`config.mk`:
```
export PLATFORM = asap7
export DESIGN_NAME = time_counter
export DESIGN_NICKNAME = d
export VERILOG_FILES = /design/src/rtl/time_counter.sv
export SDC_FILE = /design/constraint.sdc
export NUM_CORES = 1
export LEC_CHECK = 0
export ABC_AREA = 0
export BUFFER_PORTS_ARGS = -buffer_cell BUFx4_ASAP7_75t_R
export CELL_PAD_IN_SITES_DETAIL_PLACEMENT = 1
export CELL_PAD_IN_SITES_GLOBAL_PLACEMENT = 1
export CORE_ASPECT_RATIO = 0.6
export CORE_MARGIN = 1
export CORE_UTILIZATION = 41
export CORNER = WC
export DETAILED_ROUTE_END_ITERATION = 8
export MAX_ROUTING_LAYER = M5
export PLACE_DENSITY_LB_ADDON = 0.1
export SLEW_MARGIN = 10
export SYNTH_ARGS = -nofsm -noshare
export SYNTH_HDL_FRONTEND = slang
export SYNTH_SLANG_ARGS = --single-unit
export TNS_END_PERCENT = 100
```
`constraint.sdc`:
```
# times in ps, capacitances in fF
create_clock -name i_clk -period 420 [get_ports i_clk]
set_input_delay 63 -clock i_clk [delete_from_list [all_inputs] [get_ports i_clk]]
set_output_delay 63 -clock i_clk [all_outputs]
set_load 2 [all_outputs]
```
`src/rtl/time_counter.sv`:
```
// Time-of-day counter: packed BCD HH:MM:SS advanced by a one-per-second tick.
// Supports validated loads, run/stop control, and a carry pulse when the day wraps.
module time_counter #(
  parameter int unsigned p_hours = 24
) (
  input  logic        i_clk,
  input  logic        i_rst,
  input  logic        i_tick,
  input  logic        i_start,
  input  logic        i_stop,
  input  logic        i_load,
  input  logic [23:0] i_time,
  output logic [23:0] o_time,
  output logic        o_carry,
  output logic        o_err,
  output logic        o_run,
  output logic        o_hold
);

  localparam logic [1:0] ST_STOP = 2'd0;
  localparam logic [1:0] ST_RUN  = 2'd1;
  localparam logic [1:0] ST_LOAD = 2'd2;

  localparam logic [7:0] HH_LIMIT    = 8'(p_hours);
  localparam logic [7:0] HH_LAST_BCD = {4'((p_hours - 1) / 10), 4'((p_hours - 1) % 10)};

  logic [1:0]  state_q, state_d;
  logic [23:0] time_q, time_d;
  logic [23:0] cap_q, cap_d;
  logic        carry_q, carry_d;
  logic        err_q, err_d;
  logic [1:0]  rst_sync_q, rst_sync_d;

  logic        load_ok;
  logic [7:0]  ld_hh_bin;
  logic [23:0] time_inc;
  logic        ss_wrap, mm_wrap, day_wrap;
  logic [7:0]  hh_inc;

  // Advance a 00..59 BCD byte by one, wrapping 59 back to 00.
  function automatic logic [7:0] bcd_inc60(input logic [7:0] v);
    logic [7:0] r;
    if (v[3:0] == 4'd9) begin
      r = (v[7:4] == 4'd5) ? 8'h00 : {v[7:4] + 4'd1, 4'd0};
    end else begin
      r = {v[7:4], v[3:0] + 4'd1};
    end
    return r;
  endfunction

  // Load-value validation: legal BCD digits, minutes/seconds below 60, hours below the modulus.
  always_comb begin
    ld_hh_bin = ({4'd0, i_time[23:20]} * 8'd10) + {4'd0, i_time[19:16]};
    load_ok   = (i_time[19:16] <= 4'd9) && (i_time[11:8] <= 4'd9) && (i_time[3:0] <= 4'd9) &&
                (i_time[15:12] <= 4'd5) && (i_time[7:4] <= 4'd5) && (ld_hh_bin < HH_LIMIT);
  end

  // Next time value for one tick, with ripple carry SS -> MM -> HH and day wrap.
  always_comb begin
    ss_wrap  = (time_q[7:0] == 8'h59);
    mm_wrap  = (time_q[15:8] == 8'h59);
    day_wrap = ss_wrap && mm_wrap && (time_q[23:16] == HH_LAST_BCD);
    if (time_q[23:16] == HH_LAST_BCD) begin
      hh_inc = 8'h00;
    end else if (time_q[19:16] == 4'd9) begin
      hh_inc = {time_q[23:20] + 4'd1, 4'd0};
    end else begin
      hh_inc = {time_q[23:20], time_q[19:16] + 4'd1};
    end
    time_inc[7:0]   = bcd_inc60(time_q[7:0]);
    time_inc[15:8]  = ss_wrap ? bcd_inc60(time_q[15:8]) : time_q[15:8];
    time_inc[23:16] = (ss_wrap && mm_wrap) ? hh_inc : time_q[23:16];
  end

  // FSM and datapath next-state; nothing moves until the reset synchroniser has drained.
  always_comb begin
    state_d    = state_q;
    time_d     = time_q;
    cap_d      = cap_q;
    carry_d    = 1'b0;
    err_d      = 1'b0;
    rst_sync_d = {rst_sync_q[0], 1'b0};
    if (!rst_sync_q[1]) begin
      case (state_q)
        ST_STOP: begin
          if (i_load) begin
            if (load_ok) begin
              cap_d   = i_time;
              state_d = ST_LOAD;
            end else begin
              err_d = 1'b1;
            end
          end else if (i_start && !i_stop) begin
            state_d = ST_RUN;
          end
        end
        ST_RUN: begin
          // A load request (valid or not) suppresses the tick and stop in this cycle.
          if (i_load) begin
            if (load_ok) begin
              cap_d   = i_time;
              state_d = ST_LOAD;
            end else begin
              err_d = 1'b1;
            end
          end else begin
            if (i_tick) begin
              time_d  = time_inc;
              carry_d = day_wrap;
            end
            if (i_stop) begin
              state_d = ST_STOP;
            end
          end
        end
        ST_LOAD: begin
          time_d  = cap_q;
          state_d = ST_STOP;
        end
        default: state_d = ST_STOP;
      endcase
    end
  end

  // State registers with asynchronous reset; synchroniser holds off the first update.
  always_ff @(posedge i_clk or posedge i_rst) begin
    if (i_rst) begin
      state_q    <= ST_STOP;
      time_q     <= '0;
      cap_q      <= '0;
      carry_q    <= 1'b0;
      err_q      <= 1'b0;
      rst_sync_q <= '1;
    end else begin
      state_q    <= state_d;
      time_q     <= time_d;
      cap_q      <= cap_d;
      carry_q    <= carry_d;
      err_q      <= err_d;
      rst_sync_q <= rst_sync_d;
    end
  end

  // Outputs come straight from registers.
  always_comb begin
    o_time  = time_q;
    o_carry = carry_q;
    o_err   = err_q;
    o_run   = (state_q == ST_RUN);
    o_hold  = (state_q != ST_RUN);
  end

endmodule

```
==> results of run 1 <==
## stage by stage
step,total power [uW],util [%],hold slack (ps)
after floorplan,290,-,66.1
after global placement,372,55.5,69.3
after detailed placement,376,55.5,75.5
after CTS,434,56.8,6.73
after global routing,453,57.3,5.16
final,436,57.3,6.93
## flip-flops by register name, summed over array words and instances, names as in the netlist
signal	count
rst_sync_q	2
state_q	2
o_err	1
o_time	24
o_carry	1
cap_q	24
## cell type report
class	instances	share of cell area (%)
tie	55	4.00
sequential	54	34.1
multi-input combinational	197	35.1
tap	58	2.81
timing repair buffer	130	19.4
inverter	45	3.52
clock buffer	6	1.14
## repair_timing
| action | in CTS | in global routing |
|---|---|---|
| endpoints found under the setup margin | 8 | 10 |
| resized for setup | 5 | 8 |
| setup buffers | 7 | 4 |
| pin swaps | 2 | 4 |
## routing by layer
metal / GRT usage [%] / share of wire, % / up-vias
M4: 2.64 / 8.2 / 34
M6: - / 0 / 0
M3: 16.7 / 45 / 190
M2: 23.8 / 44 / 2115
M1: - / - / 1387
M5: 1.68 / 2.4 / 0
M7: - / 0 / -
## final timing paths
kind	slack, ps	depth (start not counted)	end
min in group i_clk	13	2	o_err
max in group asynchronous	278	3	o_time[3]
hold / removal	7	2	cap_q[16]
hold reg to reg	72	1	rst_sync_q[1]
setup / recovery	6	7	o_time[12]
setup reg to reg	6	7	o_time[12]
## cells by family (layout without fill, tap and decap cells)
logic type	count (synthesis)	in the layout
flip-flops	54	54
other	2	55
AO/OA/AOI/OAI	103	103
AND/OR/NAND/NOR	94	94
buffers and inverters	64	181
## where the power goes
| group | switching (uW) | internal [uW] | total, uW |
|---|---|---|---|
| Sequential | 17.0 | 135 | 152 |
| Combinational | 109 | 115 | 225 |
| Clock | 35.6 | 23.3 | 58.9 |
## critical path: stages (launching register included)
cell and delay (ps):
DFFASRHQNx1 107, INVx2 28, AND4x2 57, BUFx2 43, AND2x2 41, NAND2x1 22
OA211x2 63, AOI21x1 21
## placed cells by master (no fill, tap or decap), types with 4 or more instances in the layout
cell / count
INVx1: 35
AO21x1: 17
BUFx4: 60
AOI21x1: 8
AND4x1: 11
AO22x1: 4
INVx2: 10
AND2x2: 8
TIEHIx1: 54
BUFx2: 63
NAND2x2: 17
AO32x1: 8
DFFASRHQNx1: 54
OA21x2: 36
OR3x1: 16
OAI21x1: 11
OR2x2: 5
NAND2x1: 12
OA211x2: 8
NOR2x1: 6
BUFx6f: 4
OR4x1: 10
OAI22x1: 6
AND4x2: 5
==> results_dict.tcl, run 1 <==
set metrics [dict create \
    diodes 0 \
    cts_inserted_buffers 5 \
    crit_arrival_ps 470 \
    synth_top_area_share_pct 46.0 \
    ys.flop_type "DFFASRHQNx1" \
    layout_setup_ws_ps 6.17 \
    seq_area_frac_synth_pct 46.0 \
    drtAntennaViolNets 0 \
    yosysWarningCount 1 \
    synthArstFlopShare_pct 100 \
    cap_violations 0 \
    grt_max_degree 32 \
    hold_path_class "input pin to async pin" \
    cts_buffer_depth 2 \
    drt_wl_total_mm 1.13 \
    drive_above_1_share_pct 46.6 \
    fin_area_um2 60.1 \
    fp.coreArea_um2 105 \
    synthAdderAreaFrac_pct 0 \
    drv_slew 0 \
    critPathKind "register to register" \
    synthSimpleGateAreaFrac_pct 19.5 \
    first_global_vias 3486 \
    clock-sinks 54 \
    worstSetupStartpoint "o_time[8]" \
    skew_ps 5.39 \
    nFillCells 758 \
    area_delta_synth_final_pct 34.9 \
    required_ps 476 \
    relSlewSlack_pct 63.6 \
    crit_fanout 5 \
    p_per_area_mw_per_mm2 7250 \
    yosysTopAreaCell "DFFASRHQNx1" \
    rsz0062_at_grt "true" \
    synth-seq-cells 54 \
    die-area_um2 156 \
    io_buffers 57 \
    cts_max_level 2 \
    die_width_um 15.5 \
    ff_latch_area_um2 20.5 \
    vias_per_cell 6.84 \
    holdBufCountCts 0 \
    worstSetupStartpointType "register" \
    grt_usage_pct 11.9 \
    synthCells 317 \
    start_util_pct 42.5 \
    post_drt_wl_per_cell_um 2.07 \
    worst_slew_pin_slew_ps 116 \
    syn_area_um2 44.5 \
    synth.most_common_cell "DFFASRHQNx1" \
    first_iter_violations 121 \
    synth_comb_area_leader "compound AO/OA/AOI/OAI gates" \
    cts-root-buf "BUFx4" \
    placed_cells 528 \
    p_leak_uw 0.696 \
    gp_congestion 0.621 \
    clkTransAtPathRegs_ps 43 \
    finalSetupTns_ps 0 \
    setup_viol 0 \
    finalCriticalPeriod_ps 414 \
    synth_xor_area_share_pct 0 \
    final.period_utilization_pct 98.5 \
    yosys-top-cells-area "DFFASRHQNx1, OA21x2, NAND2x1" \
    instances_no_fill 545 \
    m2_length_um 501 \
    wl_m4_um 93 \
    outcome "finished clean" \
    drc 0 \
    timing.rr.start "o_time[8]" \
    dp_hpwl_um 903 \
    via_count 3726 \
    synth-compound-area-share_pct 25.5 \
    synth_common_cells "DFFASRHQNx1, INVx1, OA21x2" \
    place_area_um2 58.2 \
    wl_m3_um 507 \
    io_pins 58 \
    cts_tree "built" \
    ir_drop_uv 2080 \
    place_ws_ps -72.8 \
    final-hold-violation-count 0 \
    grt_pass1_wl_mm 1.81 \
    first_pass_iters 4 \
    die_h_um 10.1 \
    multi_input_comb_area_um2 21.1 \
    clk_latency_ps 85 \
    fin_nets 518 \
    num_rows 29 \
    max_freq_ghz 2.42 \
    end_kind "register" \
    synth.avg_cell_area_um2 0.140 \
    synth_cell_type_count 31 \
    globalRoute.totalOverflow 0 \
]
Note: power is estimated with default switching activity, not from simulation.
==> run 2, diff against run 1 <==
--- a/config.mk
+++ b/config.mk
@@ -6,14 +6,14 @@
 export NUM_CORES = 1
 export LEC_CHECK = 0
 export ABC_AREA = 0
-export BUFFER_PORTS_ARGS = -buffer_cell BUFx4_ASAP7_75t_R
 export CELL_PAD_IN_SITES_DETAIL_PLACEMENT = 1
 export CELL_PAD_IN_SITES_GLOBAL_PLACEMENT = 1
 export CORE_ASPECT_RATIO = 0.6
 export CORE_MARGIN = 1
-export CORE_UTILIZATION = 41
+export CORE_UTILIZATION = 45
 export CORNER = WC
 export DETAILED_ROUTE_END_ITERATION = 8
+export DONT_BUFFER_PORTS = 1
 export MAX_ROUTING_LAYER = M5
 export PLACE_DENSITY_LB_ADDON = 0.1
 export SLEW_MARGIN = 10
==> results_dict.tcl, run 2 (synthesis gave the netlist of run 1 again) <==
set metrics [dict create \
    use_m4_pct 3.39 \
    cts_buffer_depth 2 \
    drive_above_1_share_pct 44.5 \
    via_count 3705 \
    drt_wl_total_mm 1.15 \
    crit_arrival_ps 471 \
    grt_util_m3_pct 15.8 \
    worstPathCellList "BUFx3, INVx4, AND2x4, OA21x2, BUFx6f, OA21x2, OA211x2, AOI21x1" \
    fin_util_pct 59.2 \
    area_delta_synth_final_pct 28.6 \
    grt.busiest_layer "M2" \
    p_per_area_mw_per_mm2 7260 \
    cts_max_level 2 \
    diodes 0 \
    worst_slew_pin_slew_ps 225 \
    required_ps 479 \
    critPathKind "register to register" \
    cts_inserted_buffers 5 \
    min-delay-start "i_time[0]" \
    combinationalPowerShare_pct 47.7 \
    drc 0 \
    fin_nets 499 \
    start_util_pct 46.0 \
    die_h_um 9.71 \
    drv_slew 0 \
    fp.coreArea_um2 96.8 \
    timing.rr.start "state_q[1]" \
    swShare_pct 39.4 \
    p_leak_uw 0.631 \
    clk_latency_ps 88 \
    grt_max_degree 31 \
    rsz0062_at_grt "true" \
    seqPwrFrac_pct 37.0 \
    post_drt_wl_per_cell_um 2.18 \
    dp_hpwl_um 869 \
    io_buffers 0 \
    place_area_um2 52.6 \
    crit_top_cell "OA21x2" \
    grt_pass1_wl_mm 1.70 \
    outcome "finished clean" \
    p_clk_share_pct 15.4 \
    grt_usage_pct 12.0 \
    clkTransAtPathRegs_ps 46 \
    gp_congestion 0.626 \
    clock-sinks 54 \
    max_freq_ghz 2.42 \
    cap_violations 0 \
    worstSetupStartpointType "register" \
    end_kind "register" \
    relSlewSlack_pct 29.7 \
    crit_fanout 6 \
    io_pins 58 \
    first_pass_iters 4 \
    rrSetupSlack_ps 7 \
    vias_per_cell 7.04 \
    hold_end "cap_q[0]" \
    crit_family "compound AO/OA/AOI/OAI gates" \
    slowest_delay_ps 95 \
    nFillCells 740 \
    gr-usage-m2_pct 24.2 \
    holdPathStages 2 \
    setup_viol 0 \
    first_iter_violations 56 \
    r2r_cells 8 \
    num_rows 28 \
    drtAntennaViolNets 0 \
    hold_path_class "input pin to register" \
    final.period_utilization_pct 98.3 \
    final_cell_mix "BUFx2, DFFASRHQNx1, TIEHIx1" \
    p_int_uw 251 \
    ir_drop_uv 1780 \
    die_width_um 14.8 \
    cts-root-buf "BUFx4" \
    globalRoute.totalOverflow 0 \
    finalCriticalPeriod_ps 413 \
    cts_tree "built" \
    die-area_um2 144 \
    p_switching_uw 164 \
    first_global_vias 3311 \
    cp_num_cells 8 \
    r2r_end "o_time[12]" \
    skew_ps 6.51 \
    layout_commonest_cell "BUFx2" \
    fin_area_um2 57.2 \
    cp_slowest_cell "DFFASRHQNx1" \
    path_buf_inv 3 \
    final-hold-violation-count 0 \
]
run 2: cell types whose count changed in the layout (fill, tap and decap cells not counted), sizes merged:
| cell | before | now |
|---|---|---|
| INV | 45 | 47 |
| BUF | 136 | 117 |
run 2: layout make-up:
cell class	count	area, um^2	area share [%]
sequential	54	20.5	35.8
clock inverter	2	0.146	0.255
inverter	45	2.14	3.74
tap	56	1.63	2.85
multi-input combinational	197	21.1	36.9
timing repair buffer	111	8.63	15.1
tie	55	2.41	4.20
clock buffer	6	0.685	1.20
run 2: routing by layer:
layer | vias up | wire [um]
M3 | 243 | 494
M6 | 0 | 0
M7 | - | 0
M4 | 27 | 135
M2 | 2084 | 488
M5 | 0 | 27
M1 | 1351 | -
run 2: worst max path at each step:
stage          slack [ps]         end       start
2_1_floorplan         -34  o_time[16]   o_time[0]
3_3_place_gp          -18   cap_q[21]  i_time[22]
3_5_place_dp          -23   cap_q[11]  i_time[22]
4_1_cts                 4  o_time[12]  state_q[1]
5_1_grt                -2  o_time[12]  state_q[1]
6_report                7  o_time[12]  state_q[1]
run 2: worst register-to-register path, delay by kind of cell, from the launching register on:
kind                   cells  stage delay, ps
buffers and inverters      3              92
AND/OR/NAND/NOR            1              33
AO/OA/AOI/OAI              4             164
flip-flops                 1              95
run 2: power by group through the flow:
stage               registers, uW  clock network [uW]  logic (uW)
floorplan                     164                   0         126
global placement              156                   0         183
detailed placement            157                   0         186
CTS                           153                64.0         193
global route                  155                67.2         208
finish                        154                63.8         198
run 2: per-stage QoR:
step	hold WS [ps]	total power, uW	std cells	worst slack, ps	TNS, ps
after floorplan	66.1	290	370	-34.3	-328
after global placement	67.8	339	469	-18.2	-334
after detailed placement	67.9	343	469	-22.9	-427
after CTS	0.667	410	505	4.34	0
after global routing	0.170	430	526	-2.19	-3.08
final	3.69	416	526	7.28	0
run 2: timing repair:
action | CTS | global route
endpoints found under the setup margin | 3 | 11
gates resized for setup | 4 | 6
setup buffers | 4 | 5
hold buffers | 24 | 16
hold endpoints to repair | 49 | 16
==> run 3, diff against run 2 <==
--- a/config.mk
+++ b/config.mk
@@ -5,12 +5,12 @@
 export SDC_FILE = /design/constraint.sdc
 export NUM_CORES = 1
 export LEC_CHECK = 0
-export ABC_AREA = 0
+export ABC_AREA = 1
 export CELL_PAD_IN_SITES_DETAIL_PLACEMENT = 1
 export CELL_PAD_IN_SITES_GLOBAL_PLACEMENT = 1
 export CORE_ASPECT_RATIO = 0.6
 export CORE_MARGIN = 1
-export CORE_UTILIZATION = 45
+export CORE_UTILIZATION = 46
 export CORNER = WC
 export DETAILED_ROUTE_END_ITERATION = 8
 export DONT_BUFFER_PORTS = 1
==> results_dict.tcl, run 3 <==
set metrics [dict create \
    syn_area_um2 55.6 \
    final_cell_mix "INVx1, BUFx2, OAI21x1" \
    ys.flop_type "DFFASRHQNx1" \
    critPathKind "register to register" \
    instances_no_fill 600 \
    p_per_area_mw_per_mm2 5840 \
    fp.coreArea_um2 118 \
    finalSetupTns_ps 0 \
    relSlewSlack_pct 58.3 \
    grt_max_degree 44 \
    die_width_um 16.2 \
    crit_fanout 8 \
    drtAntennaViolNets 0 \
    outcome "finished clean" \
    post_drt_wl_per_cell_um 2.10 \
    diodes 0 \
    cts_inserted_buffers 5 \
    first_global_vias 3688 \
    die_h_um 10.5 \
    seq_area_frac_synth_pct 36.8 \
    layout_setup_ws_ps 15.8 \
    io_pins 58 \
    finalCriticalPeriod_ps 404 \
    yosysTopAreaCell "DFFASRHQNx1" \
    layout_commonest_cell "INVx1" \
    grt_usage_pct 12.0 \
    worst_slew_pin_slew_ps 133 \
    worstSetupStartpointType "register" \
    synthArstFlopShare_pct 100 \
    clock-sinks 54 \
    fin_area_um2 65.0 \
    start_util_pct 46.9 \
    yosysWarningCount 1 \
    fin_nets 567 \
    synthCells 423 \
    synth_cell_type_count 28 \
    via_count 4034 \
    placed_cells 556 \
    area_delta_synth_final_pct 16.9 \
    crit_arrival_ps 462 \
    rrSetupSlack_ps 16 \
    gp_congestion 0.636 \
    io_buffers 0 \
    cts_tree "built" \
    die-area_um2 170 \
    combinationalPowerShare_pct 51.7 \
    clkTransAtPathRegs_ps 47 \
    p_switching_uw 165 \
    clk_latency_ps 88 \
    p_int_uw 214 \
    drive_above_1_share_pct 24.3 \
    drv_slew 0 \
    grt_pass1_wl_mm 1.97 \
    end_kind "register" \
    globalRoute.totalOverflow 0 \
    swShare_pct 43.4 \
    vias_per_cell 6.72 \
    synth-seq-cells 54 \
    final.period_utilization_pct 96.2 \
    max_freq_ghz 2.47 \
    cts_buffer_depth 2 \
    hold_path_class "input pin to register" \
    place_area_um2 61.4 \
    setup_viol 0 \
    synth_common_cells "INVx1, OAI21x1, NAND2x1" \
    ir_drop_uv 2330 \
    p_leak_uw 0.626 \
    synth_top_area_share_pct 36.8 \
    required_ps 477 \
    dp_hpwl_um 968 \
    yosys-top-cells-area "DFFASRHQNx1, OAI21x1, NAND2x1" \
    seqPwrFrac_pct 31.6 \
    cts-root-buf "BUFx4" \
    drt_wl_total_mm 1.26 \
    first_iter_violations 62 \
    cap_violations 0 \
    drc 0 \
    cts_max_level 2 \
    finalPower_uw 379 \
    p_clk_share_pct 16.7 \
    skew_ps 7.66 \
    num_rows 31 \
    synth.avg_cell_area_um2 0.131 \
    place_ws_ps 7.49 \
    final-hold-violation-count 0 \
    synth.most_common_cell "INVx1" \
    first_pass_iters 3 \
]
-- run 3: cell count changes in the layout (fill, tap and decap cells not counted), sizes merged, moves of 27 or more --
cell / delta
NAND2: +27
NAND3: +27
NOR2: +30
BUF: -40
INV: +31
OAI21: +47
-- run 3: worst paths after layout --
kind,depth (start not counted),end,startpoint
worst max-delay path,6,o_time[4],state_q[0]
worst min-delay path,3,cap_q[20],i_time[20]
max in group asynchronous,3,o_time[20],i_rst
worst min register to register,1,rst_sync_q[1],rst_sync_q[0]
min in group asynchronous,3,cap_q[9],i_rst
worst max register to register,6,o_time[4],state_q[0]
-- run 3: cell type report --
class,instances,area (um^2)
fill,878,53.4
multi-input combinational,274,30.4
sequential,54,20.5
timing repair buffer,71,5.58
inverter,76,3.48
tie,55,2.41
tap,62,1.81
clock buffer,6,0.685
clock inverter,2,0.146
-- run 3: power groups by stage --
stage	logic (uW)	registers [uW]	clock network (uW)
CTS	194	120	64.6
detailed placement	189	123	0
global placement	187	122	0
floorplan	154	124	0
global route	206	121	68.4
finish	196	120	63.5
-- run 3: logic make-up after synthesis --
kind of cell,after synthesis,synth area share (%)
buffers and inverters,94,8.81
XOR/XNOR,11,3.17
flip-flops,54,36.8
AO/OA/AOI/OAI,108,22.8
other,2,0.157
AND/OR/NAND/NOR,154,28.2
-- run 3: per-layer routing --
layer  routed length (um)  track usage, %  part of all wire [%]
M2                    556            24.2                    44
M3                    554            16.5                    44
M4                    116            2.93                   9.2
M5                     31            1.52                   2.5
M6                      0               -                     0
M7                      0               -                     0
-- run 3: metrics by stage --
step	hold WS, ps	utilization, %
after floorplan	67.2	-
after global placement	60.9	51.8
after detailed placement	61.2	51.8
after CTS	0.286	54.1
after global routing	0.213	54.9
final	5.06	54.9
-- run 3: repair_timing --
| action | 4_1_cts | 5_1_grt |
|---|---|---|
| endpoints found under the hold margin | 32 | 5 |
| gates resized for setup | 0 | 6 |
| hold buffers | 26 | 5 |
| setup buffers | 0 | 4 |
| setup endpoints to repair | 0 | 18 |
-- run 3: worst max-delay path, stage by stage (launching register included) --
cell         delay [ps]
DFFASRHQNx1         124
NOR2x2               30
AND3x1               51
AOI21x1              35
BUFx3                40
AO21x2               63
OAI21x1              29
